===== src/rtl/snn_step_scheduler_if.sv =====
// snn_step_scheduler_if -- host/decoder-facing signals of the SNN timestep
// scheduler.
//   master : drives start, num_steps, accu_fin, ack; observes status
//   slave  : the scheduler itself
//   start      run request (honoured only in IDLE)
//   num_steps  timesteps to run, captured on accepted start
//   accu_fin   synaptic accumulation complete
//   ack        host acknowledge of DONE
//   state      3-bit state code
//   step_cnt   completed timesteps in current / last run
//   busy       high except in IDLE and DONE
//   step_pulse one-cycle pulse per completed timestep
//   timeout    sticky SYN_ACCU watchdog flag
interface snn_step_scheduler_if #(
   parameter int STEP_W = 8
);
   logic              start;
   logic [STEP_W-1:0] num_steps;
   logic              accu_fin;
   logic              ack;
   logic [2:0]        state;
   logic [STEP_W-1:0] step_cnt;
   logic              busy;
   logic              step_pulse;
   logic              timeout;

   modport master (
      output start, num_steps, accu_fin, ack,
      input  state, step_cnt, busy, step_pulse, timeout
   );

   modport slave (
      input  start, num_steps, accu_fin, ack,
      output state, step_cnt, busy, step_pulse, timeout
   );
endinterface


===== src/rtl/snn_step_scheduler.sv =====
// snn_step_scheduler -- sequences each SNN timestep through
// SET -> SYN_ACCU -> DECAY -> PDE -> FINISH, repeats for num_steps timesteps,
// then parks in DONE until the host acknowledges.
//   clk  : rising-edge clock
//   rst  : synchronous, active-low reset
//   bus  : snn_step_scheduler_if.slave (start/num_steps/accu_fin/ack in,
//          state/step_cnt/busy/step_pulse/timeout out)
// Optional feature: define SNN_STEP_TIMEOUT_EN to compile in the SYN_ACCU
// watchdog (TIMEOUT_CYC cycles). Without it SYN_ACCU waits forever and
// timeout is tied low.
// All outputs come straight from registers; state is the FSM register itself.
module snn_step_scheduler #(
   parameter int STEP_W      = 8,
   parameter int DECAY_CYC   = 4,
   parameter int PDE_CYC     = 2,
   parameter int TIMEOUT_CYC = 255
) (
   input logic                 clk,
   input logic                 rst,
   snn_step_scheduler_if.slave bus
);
   typedef enum logic [2:0] {
      S_IDLE     = 3'b000,
      S_SET      = 3'b001,
      S_SYN_ACCU = 3'b010,
      S_DECAY    = 3'b011,
      S_PDE      = 3'b100,
      S_FINISH   = 3'b101,
      S_DONE     = 3'b110
   } state_t;

   // dwell counter must reach the largest of the timed intervals
   localparam int DW_MAX0 = (DECAY_CYC > PDE_CYC) ? DECAY_CYC : PDE_CYC;
   localparam int DW_MAX  = (DW_MAX0 > TIMEOUT_CYC) ? DW_MAX0 : TIMEOUT_CYC;
   localparam int DW_W    = $clog2(DW_MAX + 1);

   state_t            state_q, state_d;
   logic [DW_W-1:0]   dwell_q;
   logic [STEP_W-1:0] num_q, cnt_q;
   logic [STEP_W:0]   cnt_inc;
   logic              busy_q, pulse_q;
   logic              accept;
   logic              dwell_run;

   // extra bit so the terminal-count compare can never alias on wrap
   assign cnt_inc = {1'b0, cnt_q} + (STEP_W+1)'(1);

`ifdef SNN_STEP_TIMEOUT_EN
   logic to_q, to_fire;
`endif

   always_comb begin
      state_d   = state_q;
      accept    = 1'b0;
      dwell_run = 1'b0;
`ifdef SNN_STEP_TIMEOUT_EN
      to_fire   = 1'b0;
`endif
      case (state_q)
         S_IDLE: begin
            if (bus.start && (bus.num_steps != '0)) begin
               accept  = 1'b1;
               state_d = S_SET;
            end
         end
         S_SET: state_d = S_SYN_ACCU;
         S_SYN_ACCU: begin
`ifdef SNN_STEP_TIMEOUT_EN
            dwell_run = 1'b1;
            // a real accu_fin on the last allowed cycle is not a timeout
            if (bus.accu_fin)
               state_d = S_DECAY;
            else if (dwell_q == DW_W'(TIMEOUT_CYC - 1)) begin
               state_d = S_DECAY;
               to_fire = 1'b1;
            end
`else
            if (bus.accu_fin) state_d = S_DECAY;
`endif
         end
         S_DECAY: begin
            dwell_run = 1'b1;
            if (dwell_q == DW_W'(DECAY_CYC - 1)) state_d = S_PDE;
         end
         S_PDE: begin
            dwell_run = 1'b1;
            if (dwell_q == DW_W'(PDE_CYC - 1)) state_d = S_FINISH;
         end
         S_FINISH: state_d = (cnt_inc == {1'b0, num_q}) ? S_DONE : S_SET;
         S_DONE: begin
            // start is never looked at here, so ack always wins
            if (bus.ack) state_d = S_IDLE;
         end
         default: state_d = S_IDLE;   // unused code 3'b111 recovers
      endcase
   end

   always_ff @(posedge clk) begin
      if (!rst) begin
         state_q <= S_IDLE;
         dwell_q <= '0;
         num_q   <= '0;
         cnt_q   <= '0;
         busy_q  <= 1'b0;
         pulse_q <= 1'b0;
      end else begin
         state_q <= state_d;
         if (state_d != state_q) dwell_q <= '0;
         else if (dwell_run)     dwell_q <= dwell_q + DW_W'(1);
         busy_q  <= !((state_d == S_IDLE) || (state_d == S_DONE));
         pulse_q <= (state_d == S_FINISH);
         if (accept) begin
            num_q <= bus.num_steps;
            cnt_q <= '0;
         end else if (state_q == S_FINISH) begin
            cnt_q <= cnt_inc[STEP_W-1:0];
         end
      end
   end

`ifdef SNN_STEP_TIMEOUT_EN
   always_ff @(posedge clk) begin
      if (!rst)         to_q <= 1'b0;
      else if (accept)  to_q <= 1'b0;
      else if (to_fire) to_q <= 1'b1;
   end
   assign bus.timeout = to_q;
`else
   assign bus.timeout = 1'b0;
`endif

   assign bus.state      = state_q;
   assign bus.step_cnt   = cnt_q;
   assign bus.busy       = busy_q;
   assign bus.step_pulse = pulse_q;
endmodule


===== src/flat_wrapper.sv =====
// flat-port wrapper written by rule: the top's interface ports become plain ports
module snn_step_scheduler_flat 
#(
   parameter int STEP_W      = 8,
   parameter int DECAY_CYC   = 4,
   parameter int PDE_CYC     = 2,
   parameter int TIMEOUT_CYC = 255
)
  (clk, rst, bus_start, bus_num_steps, bus_accu_fin, bus_ack, bus_state, bus_step_cnt, bus_busy, bus_step_pulse, bus_timeout);
  snn_step_scheduler_if #(.STEP_W(STEP_W)) bus_i ();
  input logic clk;
  input logic rst;
  input wire logic [$bits(bus_i.start)-1:0] bus_start;
  input wire logic [$bits(bus_i.num_steps)-1:0] bus_num_steps;
  input wire logic [$bits(bus_i.accu_fin)-1:0] bus_accu_fin;
  input wire logic [$bits(bus_i.ack)-1:0] bus_ack;
  output wire logic [$bits(bus_i.state)-1:0] bus_state;
  output wire logic [$bits(bus_i.step_cnt)-1:0] bus_step_cnt;
  output wire logic [$bits(bus_i.busy)-1:0] bus_busy;
  output wire logic [$bits(bus_i.step_pulse)-1:0] bus_step_pulse;
  output wire logic [$bits(bus_i.timeout)-1:0] bus_timeout;
  assign bus_i.start = bus_start;
  assign bus_i.num_steps = bus_num_steps;
  assign bus_i.accu_fin = bus_accu_fin;
  assign bus_i.ack = bus_ack;
  assign bus_state = bus_i.state;
  assign bus_step_cnt = bus_i.step_cnt;
  assign bus_busy = bus_i.busy;
  assign bus_step_pulse = bus_i.step_pulse;
  assign bus_timeout = bus_i.timeout;
  snn_step_scheduler #(.STEP_W(STEP_W), .DECAY_CYC(DECAY_CYC), .PDE_CYC(PDE_CYC), .TIMEOUT_CYC(TIMEOUT_CYC)) u_core (.clk(clk), .rst(rst), .bus(bus_i));
endmodule

===== config.mk =====
export PLATFORM = asap7
export DESIGN_NAME = snn_step_scheduler_flat
export DESIGN_NICKNAME = d
export VERILOG_FILES = /design/src/rtl/snn_step_scheduler_if.sv /design/src/rtl/snn_step_scheduler.sv /design/src/flat_wrapper.sv
export SDC_FILE = /design/constraint.sdc
export NUM_CORES = 1
export LEC_CHECK = 0
export BUFFER_PORTS_ARGS = -buffer_cell BUFx2_ASAP7_75t_R
export CORE_UTILIZATION = 36
export CORNER = WC
export CTS_BUF_LIST = BUFx4_ASAP7_75t_R
export CTS_CLUSTER_SIZE = 16
export DETAILED_ROUTE_END_ITERATION = 12
export SETUP_SLACK_MARGIN = 10.0
export SYNTH_ARGS = -nofsm -noshare
export SYNTH_HDL_FRONTEND = slang
export SYNTH_SLANG_ARGS = --single-unit

===== constraint.sdc =====
# times in ps, capacitances in fF
create_clock -name clk -period 571 [get_ports clk]
set_input_delay 114.2 -clock clk [delete_from_list [all_inputs] [get_ports clk]]
set_output_delay 114.2 -clock clk [all_outputs]
set_load 1 [all_outputs]

===== asap7_excerpts/config.mk =====
# From asap7/config.mk (excerpt)
# A value set with ?= is a default, which the design's own settings replace.
export DONT_USE_CELLS          = *x1p*_ASAP7* *xp*_ASAP7*
export DONT_USE_CELLS          += SDF* ICG*
export IO_PLACER_H             ?= M4
export IO_PLACER_V             ?= M5
export PLACE_DENSITY ?= 0.60
export MIN_ROUTING_LAYER       ?= M2
export MIN_CLK_ROUTING_LAYER   ?= M4
export MAX_ROUTING_LAYER       ?= M7

===== asap7_excerpts/tech.lef =====
# From asap7/lef/asap7_tech_1x_201209.lef (excerpt)
LAYER M2
  TYPE ROUTING ;
  DIRECTION HORIZONTAL ;
  WIDTH 0.018 ;
  PITCH 0.045 0.036 ;
END M2
LAYER M3
  TYPE ROUTING ;
  DIRECTION VERTICAL ;
  PITCH 0.036 ;
  WIDTH 0.018 ;
END M3
LAYER M4
  TYPE ROUTING ;
  DIRECTION HORIZONTAL ;
  PITCH 0.048 ;
  WIDTH 0.024 ;
END M4
LAYER M5
  TYPE ROUTING ;
  DIRECTION VERTICAL ;
  PITCH 0.048 ;
  WIDTH 0.024 ;
END M5
LAYER M6
  TYPE ROUTING ;
  DIRECTION HORIZONTAL ;
  PITCH 0.064 ;
  WIDTH 0.032 ;
END M6
LAYER M7
  TYPE ROUTING ;
  DIRECTION VERTICAL ;
  PITCH 0.064 ;
  WIDTH 0.032 ;
  TYPE ROUTING ;
  DIRECTION VERTICAL ;
END M7
# From asap7/lef/asap7sc7p5t_28_R_1x_220121a.lef (excerpt)
SITE asap7sc7p5t
  CLASS CORE ;
  SIZE 0.054 BY 0.270 ;
END asap7sc7p5t

===== asap7_excerpts/setRC.tcl =====
# From asap7/setRC.tcl (excerpt)
# kohm/um and fF/um, for estimates until the routed wires are extracted.
set_layer_rc -layer M2 -resistance 4.62311E-02 -capacitance 1.84542E-01
set_layer_rc -layer M3 -resistance 3.63251E-02 -capacitance 1.53955E-01
set_layer_rc -layer M4 -resistance 2.03083E-02 -capacitance 1.89434E-01
set_layer_rc -layer M5 -resistance 1.93005E-02 -capacitance 1.71593E-01
set_layer_rc -layer M6 -resistance 1.18619E-02 -capacitance 1.76146E-01
set_layer_rc -layer M7 -resistance 1.25311E-02 -capacitance 1.47030E-01
set_wire_rc -signal -resistance 3.23151E-02 -capacitance 1.73323E-01
set_wire_rc -clock -resistance 5.13971E-02 -capacitance 1.44549E-01

===== asap7_excerpts/cells.lib =====
/* Excerpt of the cell library that the flow read, with its values unchanged. Cells: for some kinds
   of gate, the type with the most total area after synthesis (run 1). It also covers part of the
   worst setup path after layout (run 1). Delay tables are given for some arcs of that path, cut to
   the rows and columns near its slews and loads. Of an arc's conditions, only those that set its
   delay on the path are kept. All files have the units and conditions of the first. Everything else
   is left out. */
/* asap7/lib/NLDM/asap7sc7p5t_AO_RVT_SS_nldm_211120.lib.gz */
library (asap7sc7p5t_AO_RVT_SS_nldm_211120) {
  delay_model : table_lookup;
  capacitive_load_unit (1,ff);
  leakage_power_unit : "1pW";
  time_unit : "1ps";
  voltage_unit : "1V";
  input_threshold_pct_fall : 50;
  input_threshold_pct_rise : 50;
  nom_temperature : 100;
  nom_voltage : 0.63;
  output_threshold_pct_fall : 50;
  output_threshold_pct_rise : 50;
  slew_lower_threshold_pct_fall : 10;
  slew_lower_threshold_pct_rise : 10;
  slew_upper_threshold_pct_fall : 90;
  slew_upper_threshold_pct_rise : 90;
  operating_conditions (PVT_0P63V_100C) {
    process : 1;
    temperature : 100;
    voltage : 0.63;
  }
  lu_table_template (delay_template_7x7_x1) {
    variable_1 : input_net_transition;
    variable_2 : total_output_net_capacitance;
  }
  cell (AO33x2_ASAP7_75t_R) {
    area : 0.1458;
    pin (Y) {
      direction : output;
      function : "(A1 * A2 * A3) + (B1 * B2 * B3)";
      timing () {
        related_pin : "A2";
        timing_sense : positive_unate;
        timing_type : combinational;
        when : "(A1 * A3 * B1 * B2 * !B3)";
        cell_fall (delay_template_7x7_x1) {
          index_1 ("20, 40");
          index_2 ("1.44, 2.88, 5.76");
          values ( \
            "64.2673, 70.8269, 81.05", \
            "69.2675, 75.8285, 86.0987" \
          );
        }
      }
    }
    pin (A1) {
      direction : input;
      capacitance : 0.457158;
    }
    pin (A2) {
      direction : input;
      capacitance : 0.395074;
    }
    pin (A3) {
      direction : input;
      capacitance : 0.428775;
    }
    pin (B1) {
      direction : input;
      capacitance : 0.49015;
    }
    pin (B2) {
      direction : input;
      capacitance : 0.432394;
    }
    pin (B3) {
      direction : input;
      capacitance : 0.453133;
    }
  }
}
/* asap7/lib/NLDM/asap7sc7p5t_OA_RVT_SS_nldm_211120.lib.gz */
library (asap7sc7p5t_OA_RVT_SS_nldm_211120) {
  lu_table_template (delay_template_7x7_x1) {
    variable_1 : input_net_transition;
    variable_2 : total_output_net_capacitance;
  }
  cell (OA211x2_ASAP7_75t_R) {
    area : 0.11664;
    leakage_power () {
      value : 2244.72;
    }
    pin (Y) {
      direction : output;
      function : "(A1 * B * C) + (A2 * B * C)";
      timing () {
        related_pin : "A2";
        timing_sense : positive_unate;
        timing_type : combinational;
        cell_fall (delay_template_7x7_x1) {
          index_1 ("20, 40");
          index_2 ("1.44, 2.88");
          values ( \
            "52.4528, 58.554", \
            "58.2497, 64.3504" \
          );
        }
      }
    }
    pin (A1) {
      direction : input;
      capacitance : 0.452518;
    }
    pin (A2) {
      direction : input;
      capacitance : 0.481403;
    }
    pin (B) {
      direction : input;
      capacitance : 0.364942;
    }
    pin (C) {
      direction : input;
      capacitance : 0.375156;
    }
  }
}
/* asap7/lib/NLDM/asap7sc7p5t_SEQ_RVT_SS_nldm_220123.lib */
library (asap7sc7p5t_SEQ_RVT_SS_nldm_220123) {
  lu_table_template (delay_template_7x7) {
    variable_1 : input_net_transition;
    variable_2 : total_output_net_capacitance;
  }
  cell (DFFHQNx1_ASAP7_75t_R) {
    area : 0.2916;
    leakage_power () {
      value : 3148.24;
    }
    pin (QN) {
      direction : output;
      function : "IQN";
      timing () {
        related_pin : "CLK";
        timing_sense : non_unate;
        timing_type : rising_edge;
        cell_fall (delay_template_7x7) {
          index_1 ("20, 40");
          index_2 ("1.44, 2.88, 5.76");
          values ( \
            "82.6789, 95.7604, 114.813", \
            "89.5065, 102.591, 121.647" \
          );
        }
      }
    }
    pin (CLK) {
      direction : input;
      capacitance : 0.446638;
    }
    pin (D) {
      direction : input;
      capacitance : 0.524726;
    }
    ff (IQN,IQNN) {
      clocked_on : "CLK";
      next_state : "!D";
    }
  }
}
/* asap7/lib/NLDM/asap7sc7p5t_SIMPLE_RVT_SS_nldm_211120.lib.gz */
library (asap7sc7p5t_SIMPLE_RVT_SS_nldm_211120) {
  lu_table_template (delay_template_7x7_x1) {
    variable_1 : input_net_transition;
    variable_2 : total_output_net_capacitance;
  }
  cell (AND2x4_ASAP7_75t_R) {
    area : 0.1458;
    pin (Y) {
      direction : output;
      function : "(A * B)";
      timing () {
        related_pin : "A";
        timing_sense : positive_unate;
        timing_type : combinational;
        cell_fall (delay_template_7x7_x1) {
          index_1 ("40, 80, 160");
          index_2 ("2.88, 5.76");
          values ( \
            "41.166, 45.7894", \
            "52.9337, 57.8123", \
            "68.7094, 74.0895" \
          );
        }
      }
    }
    pin (A) {
      direction : input;
      capacitance : 0.952813;
    }
    pin (B) {
      direction : input;
      capacitance : 0.914873;
    }
  }
  cell (NAND2x1_ASAP7_75t_R) {
    area : 0.08748;
    leakage_power () {
      value : 1019.9;
    }
    pin (Y) {
      direction : output;
      function : "(!A) + (!B)";
    }
    pin (A) {
      direction : input;
      capacitance : 0.924899;
    }
    pin (B) {
      direction : input;
      capacitance : 0.924444;
    }
  }
  cell (OR3x1_ASAP7_75t_R) {
    area : 0.08748;
    leakage_power () {
      value : 1201.74;
    }
    pin (Y) {
      direction : output;
      function : "(A) + (B) + (C)";
      timing () {
        related_pin : "C";
        timing_sense : positive_unate;
        timing_type : combinational;
        cell_fall (delay_template_7x7_x1) {
          index_1 ("10, 20, 40");
          index_2 ("1.44, 2.88");
          values ( \
            "49.8127, 58.8612", \
            "51.8108, 60.8392", \
            "55.4759, 64.4735" \
          );
        }
      }
    }
    pin (A) {
      direction : input;
      capacitance : 0.549179;
    }
    pin (B) {
      direction : input;
      capacitance : 0.510903;
    }
    pin (C) {
      direction : input;
      capacitance : 0.511424;
    }
  }
  cell (OR5x2_ASAP7_75t_R) {
    area : 0.13122;
    pin (Y) {
      direction : output;
      function : "(A) + (B) + (C) + (D) + (E)";
      timing () {
        related_pin : "D";
        timing_sense : positive_unate;
        timing_type : combinational;
        cell_fall (delay_template_7x7_x1) {
          index_1 ("40, 80");
          index_2 ("1.44, 2.88, 5.76");
          values ( \
            "91.9698, 100.117, 112.712", \
            "97.7525, 105.874, 118.489" \
          );
        }
      }
    }
    pin (A) {
      direction : input;
      capacitance : 0.482378;
    }
    pin (B) {
      direction : input;
      capacitance : 0.432073;
    }
    pin (C) {
      direction : input;
      capacitance : 0.430421;
    }
    pin (D) {
      direction : input;
      capacitance : 0.432765;
    }
    pin (E) {
      direction : input;
      capacitance : 0.470521;
    }
  }
  cell (XNOR2x2_ASAP7_75t_R) {
    area : 0.16038;
    leakage_power () {
      value : 3279.96;
    }
    pin (Y) {
      direction : output;
      function : "(A * B) + (!A * !B)";
    }
    pin (A) {
      direction : input;
      capacitance : 0.902191;
    }
    pin (B) {
      direction : input;
      capacitance : 0.858791;
    }
  }
}

* The excerpt's cells in the synthesized netlist (run 1) *
instances and area
  cell              number  total area (sq um)
  DFFHQNx1          29      8.456
  XNOR2x2           12      1.925
  NAND2x1           20      1.750
  OA211x2           14      1.633
  OR3x1             11      0.962
  AND2x4            2       0.292
  AO33x2            1       0.146
  OR5x2             1       0.131
  other types (25)  104     9.200
  total             194     24.494

* Cell delays on the worst setup path of the routed design (run 1) *
Extracted parasitics: loads include the wires, and delays are computed at the effective capacitance, not at the whole load.

start of the path
  path type = register -> register
  launch clock arrival = 76.3 ps

arc by arc
  cell      arc      transitions  wire delay to the input (ps)  input slew (ps)  fanout  load (fF)  arc delay (ps)  arrival at the output (ps)
  DFFHQNx1  CLK->QN  rise->fall   0.0                           29.6             4       2.62       96.6            172.9
  OR5x2     D->Y     fall->fall   0.3                           53.0             2       1.19       92.4            265.6
  OR3x1     C->Y     fall->fall   0.1                           30.4             3       2.34       59.2            324.9
  OA211x2   A2->Y    fall->fall   0.2                           37.1             1       0.59       53.8            379.0
  OA211x2   C->Y     fall->fall   0.1                           20.0             2       1.80       61.8            440.8
  AO33x2    A2->Y    fall->fall   0.2                           26.2             3       2.32       69.7            510.7
  OA221x2   B1->Y    fall->fall   0.1                           29.3             8       6.18       70.0            580.9
  AND2x4    A->Y     fall->fall   0.7                           46.8             1       0.58       39.5            621.0

at the end point
  arrival time = 621.0 ps
  required time = 647.7 ps
  slack = 26.7 ps

==> results of run 1 <==
what timing repair did:
action	4_1_cts	5_1_grt
setup endpoints to repair	0	2
hold buffers	0	0
setup buffers	0	2
hold endpoints to repair	0	0
through the flow:
stage                     cell area (um^2)  hold WS (ps)  power (mW)
after floorplan                       24.5           102      0.0720
after global routing                  28.3          82.6       0.107
after global placement                27.4           106      0.0737
after detailed placement              27.4           107      0.0738
after CTS                             28.1          83.8       0.104
final                                 28.3          85.3       0.104
logic make-up (layout without fill, tap and decap cells):
family	count (synthesis)	count (layout)	share of synthesized area
and+or+nand+nor	81	81	0.314
other	1	1	0.00179
AOI/OAI and AO/OA	32	32	0.155
xor gates and xnor gates	14	14	0.0917
DFF	29	29	0.345
buffers and inverters	37	65	0.0917
layout by cell type, fill, tap and decap left out:
cell type,Yosys,routed
OR4x2,2,2
OR5x2,1,1
INVx4,0,1
OR2x4,2,2
INVx1,21,21
XNOR2x2,12,12
AO31x2,1,1
DFFHQNx1,29,29
OAI21x1,4,4
BUFx3,0,1
BUFx4,0,5
AND2x4,2,2
AND3x1,10,10
TIELOx1,1,1
OA211x2,14,14
AOI21x1,2,2
AO33x2,1,1
AND4x1,3,3
BUFx2,13,35
INVx3,0,1
OR2x2,5,5
OA21x2,3,3
OR3x1,11,11
AND2x2,10,10
AO21x1,5,5
AND3x2,6,6
XOR2x2,2,2
NOR2x1,3,3
AO32x1,1,1
OA221x2,1,1
NOR3x1,1,1
INVx2,0,1
OR4x1,4,4
NAND2x1,20,20
NAND3x1,1,1
final cells by class:
cell class	instances	share of cell area
sequential	29	0.299
inverter	21	0.0325
tap	60	0.0619
timing repair buffer	36	0.0933
clock inverter	3	0.00773
multi-input combinational	127	0.486
tie	1	0.00155
clock buffer	5	0.0180
worst max-delay path, delay by kind of cell, from the launching register on:
kind	cells	cell delay, ps
DFF	1	97
and+or+nand+nor	3	191
AOI/OAI and AO/OA	4	255
cells in the mapped netlist (all sizes together) (3+ instances only):
| cell | count | area, um^2 |
|---|---|---|
| DFFHQN | 29 | 8.46 |
| INV | 21 | 0.919 |
| NAND2 | 20 | 1.75 |
| AND3 | 16 | 1.49 |
| BUF | 16 | 1.33 |
| OA211 | 14 | 1.63 |
| AND2 | 12 | 1.17 |
| XNOR2 | 12 | 1.92 |
| OR3 | 11 | 0.962 |
| OR2 | 7 | 0.671 |
| OR4 | 6 | 0.642 |
| AO21 | 5 | 0.437 |
| OAI21 | 4 | 0.467 |
| AND4 | 3 | 0.306 |
| NOR2 | 3 | 0.262 |
| OA21 | 3 | 0.306 |
sequential cells by signal, summed over array words and instances, names as in the netlist:
name                   flops
u_core.bus.step_pulse      1
u_core.bus.step_cnt        8
u_core.bus.state           3
u_core.bus.busy            1
u_core.dwell_q             8
u_core.num_q               8
worst paths after layout:
check / from / to / slack (ps) / cells past startpoint
hold reg to reg: u_core.dwell_q[2] / u_core.dwell_q[2] / 107 / 2
setup / recovery: u_core.bus.step_cnt[3] / u_core.dwell_q[0] / 27 / 7
setup reg to reg: u_core.bus.step_cnt[3] / u_core.dwell_q[0] / 27 / 7
hold / removal: bus_num_steps[4] / u_core.num_q[4] / 85 / 2
where the power goes:
group	total, mW	switching (mW)	internal (mW)
clock	0.0317	0.0178	0.0140
combinational	0.0190	0.00816	0.0106
sequential	0.0529	0.00243	0.0504
total	0.104	0.0283	0.0750
metal layers:
| layer | part of all wire | GRT usage | routed length (um) | vias to the layer above |
|---|---|---|---|---|
| M7 | 0 | 0 | 0 | - |
| M4 | 0.066 | 0.0203 | 27 | 17 |
| M5 | 0.046 | 0.0207 | 19 | 0 |
| M3 | 0.44 | 0.0953 | 181 | 71 |
| M1 | - | - | - | 700 |
| M2 | 0.45 | 0.114 | 183 | 885 |
| M6 | 0 | 0 | 0 | 0 |
==> summary.md, run 1 <==
| Metric | Value |
|---|---|
| Share of post-route cells with drive strength above 1 | 0.477 |
| WL final | 411 um |
| Max_cap viols | 0 |
| Die X | 10.2 um |
| Placement Setup Slack | 26.8 ps |
| Number of I/O port buffers | 25 |
| Mapped Area | 24.5 um^2 |
| CP peak stage delay | 97 ps |
| Final min period | 544 ps |
| DRC | 0 |
| Slew margin rel. | 0.646 |
| CTS clock-pin slew for the worst setup and hold paths | 31 ps |
| Synth Flop Type | DFFHQNx1 |
| Crit path arrival time | 621 ps |
| Die H | 10.2 um |
| Register Area | 8.46 um^2 |
| Total CTS buffers | 5 |
| # nets final | 234 |
| Row count | 30 |
| Fin. Hold Viols | 0 |
| WL per Instance | 1.46 um |
| CP startpoint kind | flop |
| Vias/cell | 5.93 |
| Vias | 1,673 |
| Slew @ Worst Pin | 113 ps |
| Worst-case clock skew | 4.56 ps |
| Multi-input logic area | 13.7 um^2 |
| Root Driver | BUFx4 |
| Die ar. | 105 um^2 |
| RSZ-0062 raised after global routing | false |
| Period utilisation layout | 0.953 |
| Fill count | 356 |
| Max-slew violation count | 0 |
| Worst-Skew Late Latency | 78 ps |
| Antenna cell count | 0 |
| Worst Hold Class | primary input to flop |
| Crit path cell chain | OR5x2 -> OR3x1 -> OA211x2 -> OA211x2 -> AO33x2 -> OA221x2 -> AND2x4 |
| Dpl cells | 272 |
| CTS sink cnt | 29 |
| Critical-path top delay cell | DFFHQNx1 |
| 1st-pass router iterations | 2 |
| Synth async-reset ratio | 0 |
| GP Congestion | 0.566 |
| VDD IR-drop max | 1.02 mV |
| Post_cts resized | 0 |
| Net Count, Synth | 207 |
| Yosys warns | 1 |
| Worst-path fanout max | 8 |
| Number of global-route vias before repair | 1,554 |
| Critical path type | flop to flop |
| Clock buffer depth | 2 |
| Global-route wire length before repair | 669 um |
| Status | finished, final reports clean |
| CP most frequent cell | OA211x2 |
| Worst setup margin | 26.7 ps |
| Total number of H-tree levels | 2 |
| Area growth, synth to finish | 15.5% |
| Final TNS setup | 0 ps |
| Final Setup Violations | 0 |
| Post-route ant nets | 0 |
| Number of top-level pins | 27 |
| Initial Util | 0.368 |
| Largest net degree at the start of global routing | 17 |
| Tot GR Track Use | 0.0512 |
| Worst Path Required | 648 ps |
| TritonCTS clock tree | built |
| P per Cell Area | 3660 nW/um^2 |
| Final core area utilization | 0.425 |
| Leakage Power | 368 nW |
| Starting DRT DRC Count | 45 |
| Cell count after synthesis | 194 |
| Syn Area/Cell | 0.126 um^2 |
| Gr ovfl total | 0 |
| Area of the core | 66.5 um^2 |
| HPWL Detailed | 320 um |
| Synth Register Bits | 29 |
| Worst Setup End Kind | flop |
| Fmax | 1.84 GHz |
| Seq/Total Area, Yosys | 0.345 |
| Final Instance Count excl. Fillers | 282 |
| Synth unique cells | 33 |
No activity file was read; power rests on OpenSTA's default activity.
==> run 2, diff against run 1 <==
- ABC_AREA: not set -> 1
==> summary.md, run 2 <==
| Metric | Value |
|---|---|
| CTS clock-pin slew for the worst setup and hold paths | 33 ps |
| Worst path depth | 12 |
| Die ar. | 122 um^2 |
| Worst-path fanout max | 8 |
| Critical-path top delay cell | DFFHQNx1 |
| Worst-Skew Late Latency | 79 ps |
| Antenna cell count | 0 |
| Critical path type | flop to flop |
| Syn Area/Cell | 0.120 um^2 |
| Worst r2r path cells | 12 |
| Row count | 33 |
| Final TNS setup | 0 ps |
| FF-to-FF setup slack | 40 ps |
| Crit path cell chain | NOR2x2 -> NAND2x2 -> OAI21x1 -> NAND2x1 -> NAND2x1 -> NAND2x1 -> NOR2x1 -> NAND3x1 -> AOI21x1 -> AOI21x1 -> NAND2x2 -> NOR2x1 |
| Number of top-level pins | 27 |
| Post-route ant nets | 0 |
| R2r endpoint | u_core.dwell_q[0] |
| RR Startpoint | u_core.bus.step_cnt[0] |
| Root Driver | BUFx4 |
| Worst setup margin | 40.2 ps |
| Worst-case clock skew | 4.40 ps |
| TritonCTS clock tree | built |
| Initial Util | 0.367 |
| Synth unique cells | 29 |
| Worst Hold Class | primary input to flop |
| Worst Path Required | 629 ps |
| Slew @ Worst Pin | 136 ps |
| Total number of H-tree levels | 2 |
| Critical path's top delay family | simple AND/OR/NAND/NOR gates |
| Fmax | 1.88 GHz |
| Vias/cell | 5.81 |
| Yosys warns | 1 |
| Synth Flop Type | DFFHQNx1 |
| Synth async-reset ratio | 0 |
| Final Setup Violations | 0 |
| Status | finished, final reports clean |
| Total CTS buffers | 5 |
| Slew margin rel. | 0.576 |
| Crit path arrival time | 589 ps |
| Max-slew violation count | 0 |
| WL final | 508 um |
| CP startpoint kind | flop |
| Die X | 11.1 um |
| P per Cell Area | 3130 nW/um^2 |
| DRC | 0 |
| Worst setup path endpoint | u_core.dwell_q[0] |
| Synth Register Bits | 29 |
| Cell count after synthesis | 246 |
| Worst Setup SP | u_core.bus.step_cnt[0] |
| CP peak stage delay | 108 ps |
| Worst Setup End Kind | flop |
| VDD IR-drop max | 0.799 mV |
| Mapped Area | 29.5 um^2 |
| Max_cap viols | 0 |
| Die H | 11.1 um |
| Most frequent cells in the layout | 34 x NOR2x1, 33 x BUFx2, 31 x INVx1 |
| Final min period | 531 ps |
| Top cells by count, synth | 34 x NOR2x1, 31 x INVx1, 29 x DFFHQNx1 |
| WL per Instance | 1.49 um |
| Synth top area share | 0.287 |
| Synth area leader | DFFHQNx1 |
| Global-route wire length before repair | 848 um |
| HPWL Detailed | 410 um |
| RSZ-0062 raised after global routing | false |
| Net Count, Synth | 259 |
| Leakage Power | 408 nW |
| Number of global-route vias before repair | 1,879 |
| CTS sink cnt | 29 |
| Number of I/O port buffers | 25 |
| GP Congestion | 0.552 |
| Starting DRT DRC Count | 59 |
| Worst Path Buf+Inv | 0 |
| Seq/Total Area, Yosys | 0.287 |
| Period utilisation layout | 0.930 |
| Placement Setup Slack | 36.9 ps |
| Vias | 1,974 |
| Most common cell in the netlist | NOR2x1 |
| Gr ovfl total | 0 |
| Area of the core | 80.4 um^2 |
| Tot GR Track Use | 0.0540 |
| Top post-synthesis cells by area | DFFHQNx1 29%, NOR2x1 10%, NAND2x1 7.1% |
| # nets final | 286 |
| Largest net degree at the start of global routing | 15 |
| Area growth, synth to finish | 13.4% |
| Share of post-route cells with drive strength above 1 | 0.332 |
| CP most frequent cell | NAND2x1 |
| Clock buffer depth | 2 |
| Most common cell after layout, fill and taps aside | NOR2x1 |
| Cts-stage hold buffer count | 0 |
| Fin. Hold Viols | 0 |
| 1st-pass router iterations | 4 |
==> run 2: changes by cell type after synthesis, moves of 10 or more <==
cell	before	now
OA21x2	3	17
AOI21x1	2	15
OR3x1	11	1
INVx1	21	31
OAI21x1	4	14
NOR2x1	3	34
XNOR2x2	12	2
==> run 2: layout make-up <==
| type | count | area [um^2] |
|---|---|---|
| Fill cell | 433 | 46.9 |
| Multi-Input combinational cell | 169 | 18.4 |
| Sequential cell | 29 | 8.46 |
| Timing Repair Buffer | 33 | 2.41 |
| Tap cell | 66 | 1.92 |
| Inverter | 34 | 1.53 |
| Clock buffer | 5 | 0.510 |
| Clock inverter | 3 | 0.219 |
| Tie cell | 1 | 0.0437 |
==> run 2: where the power goes <==
| part | total, mW | internal (mW) | switching, mW | leakage [nW] |
|---|---|---|---|---|
| Combinational | 0.0201 | 0.00885 | 0.0110 | 321 |
| Sequential | 0.0518 | 0.0501 | 0.00161 | 75.9 |
| Clock | 0.0328 | 0.0140 | 0.0188 | 11.4 |
| Total | 0.105 | 0.0730 | 0.0313 | 408 |
==> run 2: kinds of logic (layout without fill, tap and decap cells) <==
kind of cell / Yosys count / after routing / share of synthesized area
AND/OR/NAND/NOR: 98 / 98 / 0.339
AO/OA/AOI/OAI: 59 / 59 / 0.217
buffers and inverters: 47 / 75 / 0.0910
flip-flops: 29 / 29 / 0.287
XOR/XNOR: 12 / 12 / 0.0652
other: 1 / 1 / 0.00148
==> run 2: layer usage <==
| layer | global-route usage | part of all wire | wire length [um] | up-vias |
|---|---|---|---|---|
| M7 | 0 | 0 | 0 | - |
| M6 | 0 | 0 | 0 | 0 |
| M5 | 0.0181 | 0.031 | 16 | 0 |
| M4 | 0.0200 | 0.057 | 29 | 23 |
| M3 | 0.104 | 0.47 | 237 | 66 |
| M2 | 0.122 | 0.44 | 224 | 1047 |
| M1 | - | - | - | 838 |
==> run 2: worst min path at each step <==
stage | cells past startpoint | slack (ps) | from | to
after CTS | 2 | 83 | bus_num_steps[0] | u_core.num_q[0]
after global routing | 2 | 81 | bus_num_steps[0] | u_core.num_q[0]
after floorplan | 2 | 107 | u_core.dwell_q[1] | u_core.dwell_q[1]
after global placement | 2 | 112 | u_core.dwell_q[1] | u_core.dwell_q[1]
final | 2 | 84 | bus_num_steps[0] | u_core.num_q[0]
after detailed placement | 2 | 111 | u_core.dwell_q[1] | u_core.dwell_q[1]
==> run 2: metrics by stage <==
| step | std cells | cell area, um^2 | hold slack [ps] | power, mW | utilization |
|---|---|---|---|---|---|
| 4_1_cts | 339 | 33.3 | 83.4 | 0.105 | 0.415 |
| 3_3_place_gp | 331 | 32.6 | 112 | 0.0740 | 0.406 |
| 5_1_grt | 340 | 33.5 | 81.3 | 0.108 | 0.416 |
| 3_5_place_dp | 331 | 32.6 | 111 | 0.0740 | 0.406 |
| 6_report | 340 | 33.5 | 84.3 | 0.105 | 0.416 |
| 2_1_floorplan | 246 | 29.5 | 107 | 0.0704 | - |
==> run 2: what timing repair did <==
item	CTS	global route
hold endpoints to repair	0	0
resized for setup	0	1
setup endpoints to repair	0	2
setup buffers	0	1
==> run 3, diff against run 2 <==
- PLACE_DENSITY_LB_ADDON: not set -> 0.2
==> summary.md, run 3 (synthesis results as in run 2) <==
| Metric | Value |
|---|---|
| Status | finished, final reports clean |
| Worst Hold Class | primary input to flop |
| Cts-stage hold buffer count | 0 |
| Slew margin rel. | 0.704 |
| Vias | 1,944 |
| Die H | 11.1 um |
| HPWL Detailed | 414 um |
| Die ar. | 122 um^2 |
| Final min period | 522 ps |
| FF-to-FF setup slack | 49 ps |
| Crit path cell chain | NOR2x2 -> NAND2x2 -> OAI21x1 -> NAND2x1 -> NAND2x1 -> NAND2x1 -> NOR2x1 -> NAND3x1 -> AOI21x1 -> AOI21x1 -> NAND2x2 -> NOR2x1 |
| WL M3 | 225 um |
| Period utilisation layout | 0.914 |
| Max_cap viols | 0 |
| Slew @ Worst Pin | 94.6 ps |
| Crit path arrival time | 578 ps |
| TritonCTS clock tree | built |
| Gr ovfl total | 0 |
| Leakage Power | 406 nW |
| Total CTS buffers | 5 |
| Hold_sp | bus_num_steps[0] |
| Routed length on M2 | 226 um |
| Initial Util | 0.367 |
| R2r endpoint | u_core.dwell_q[0] |
| Clock share of power | 0.310 |
| Final Setup Violations | 0 |
| Worst Path Required | 628 ps |
| Final core area utilization | 0.415 |
| Fill count | 438 |
| DRC | 0 |
| Critical-path top delay cell | DFFHQNx1 |
| Clock buffer depth | 2 |
| Vias/cell | 5.73 |
| Comb pwr share | 0.193 |
| # nets final | 285 |
| WL per Instance | 1.49 um |
| WL final | 505 um |
| Antenna cell count | 0 |
| Worst-path fanout max | 8 |
| Hold depth | 2 |
| P per Cell Area | 3140 nW/um^2 |
| Worst Setup End Kind | flop |
| Number of top-level pins | 27 |
| Post_cts resized | 0 |
| Worst r2r path cells | 12 |
| Worst-Skew Late Latency | 78 ps |
| Share of post-route cells with drive strength above 1 | 0.326 |
| Total number of H-tree levels | 2 |
| Die X | 11.1 um |
| CP startpoint kind | flop |
| Global-route wire length before repair | 846 um |
| Tot GR Track Use | 0.0536 |
| Final TNS setup | 0 ps |
| Critical path's top delay family | simple AND/OR/NAND/NOR gates |
| Critical path type | flop to flop |
| CP most frequent cell | NAND2x1 |
| Largest net degree at the start of global routing | 15 |
| GP Congestion | 0.557 |
| Final Instance Count excl. Fillers | 339 |
| Post-route ant nets | 0 |
| Area of the core | 80.4 um^2 |
| Fin. Hold Viols | 0 |
| P_sw | 0.0296 mW |
| M4 WL | 34 um |
| Worst-case clock skew | 3.98 ps |
| Fmax | 1.92 GHz |
| Hold EP | u_core.num_q[0] |
| VDD IR-drop max | 0.803 mV |
| Worst Path Buf+Inv | 0 |
| Post-CTS setup buffers | 0 |
| Max-slew violation count | 0 |
| Number of global-route vias before repair | 1,911 |
| Starting DRT DRC Count | 27 |
| RSZ-0062 raised after global routing | false |
| Row count | 33 |
| Most common cell after layout, fill and taps aside | NOR2x1 |
| Flop pwr share | 0.497 |
| Dpl cells | 331 |
| 1st-pass router iterations | 3 |
| CTS clock-pin slew for the worst setup and hold paths | 30 ps |
| RR Startpoint | u_core.bus.step_cnt[1] |
| CP peak stage delay | 111 ps |
| Area growth, synth to finish | 13.0% |
| CTS sink cnt | 29 |
| Int Pwr | 0.0745 mW |
| Switch share | 0.283 |
| Number of I/O port buffers | 25 |
| Root Driver | BUFx4 |
| Most frequent cells in the layout | 34 x NOR2x1, 32 x BUFx2, 31 x INVx1 |
==> run 3: per-stage QoR <==
stage / total power, mW / setup slack [ps] / area [um^2] / hold slack [ps]
2_1_floorplan: 0.0704 / 86.8 / 29.5 / 107
3_3_place_gp: 0.0742 / 54.5 / 32.6 / 112
3_5_place_dp: 0.0741 / 51.0 / 32.6 / 111
4_1_cts: 0.105 / 46.9 / 33.3 / 85.3
5_1_grt: 0.108 / 19.1 / 33.3 / 84.1
6_report: 0.105 / 49.3 / 33.3 / 86.3
==> run 3: power groups by stage <==
stage	registers [mW]	clock network (mW)	logic, mW
5_1_grt	0.0520	0.0344	0.0215
2_1_floorplan	0.0535	0	0.0169
6_report	0.0519	0.0324	0.0202
4_1_cts	0.0519	0.0329	0.0205
3_5_place_dp	0.0537	0	0.0204
3_3_place_gp	0.0537	0	0.0205
==> run 3: worst max path at each step <==
stage	slack, ps	to	startpoint	cells after the start
floorplan	87	u_core.dwell_q[0]	u_core.bus.step_cnt[2]	13
global placement	54	u_core.dwell_q[1]	u_core.bus.step_cnt[1]	12
detailed placement	51	u_core.dwell_q[0]	u_core.bus.step_cnt[1]	12
CTS	47	u_core.dwell_q[4]	u_core.bus.step_cnt[1]	12
global route	19	u_core.dwell_q[4]	u_core.bus.step_cnt[1]	12
finish	49	u_core.dwell_q[0]	u_core.bus.step_cnt[1]	12
==> run 3: layout make-up <==
type	instances	area, um^2	share of cell area
multi-input cells	169	18.3	0.549
clock inverters	2	0.117	0.00350
tie cells	1	0.0437	0.00131
well taps	66	1.92	0.0577
repair buffers	32	2.33	0.0700
flip-flops and latches	29	8.46	0.254
clock buffers	6	0.612	0.0184
inverters	34	1.53	0.0459
==> run 3: metal layers <==
metal	GRT usage	part of all wire	vias up
M1	-	-	836
M2	0.127	0.45	1027
M5	0.0171	0.036	0
M3	0.0971	0.45	62
M7	0	0	-
M4	0.0214	0.067	19
M6	0	0	0
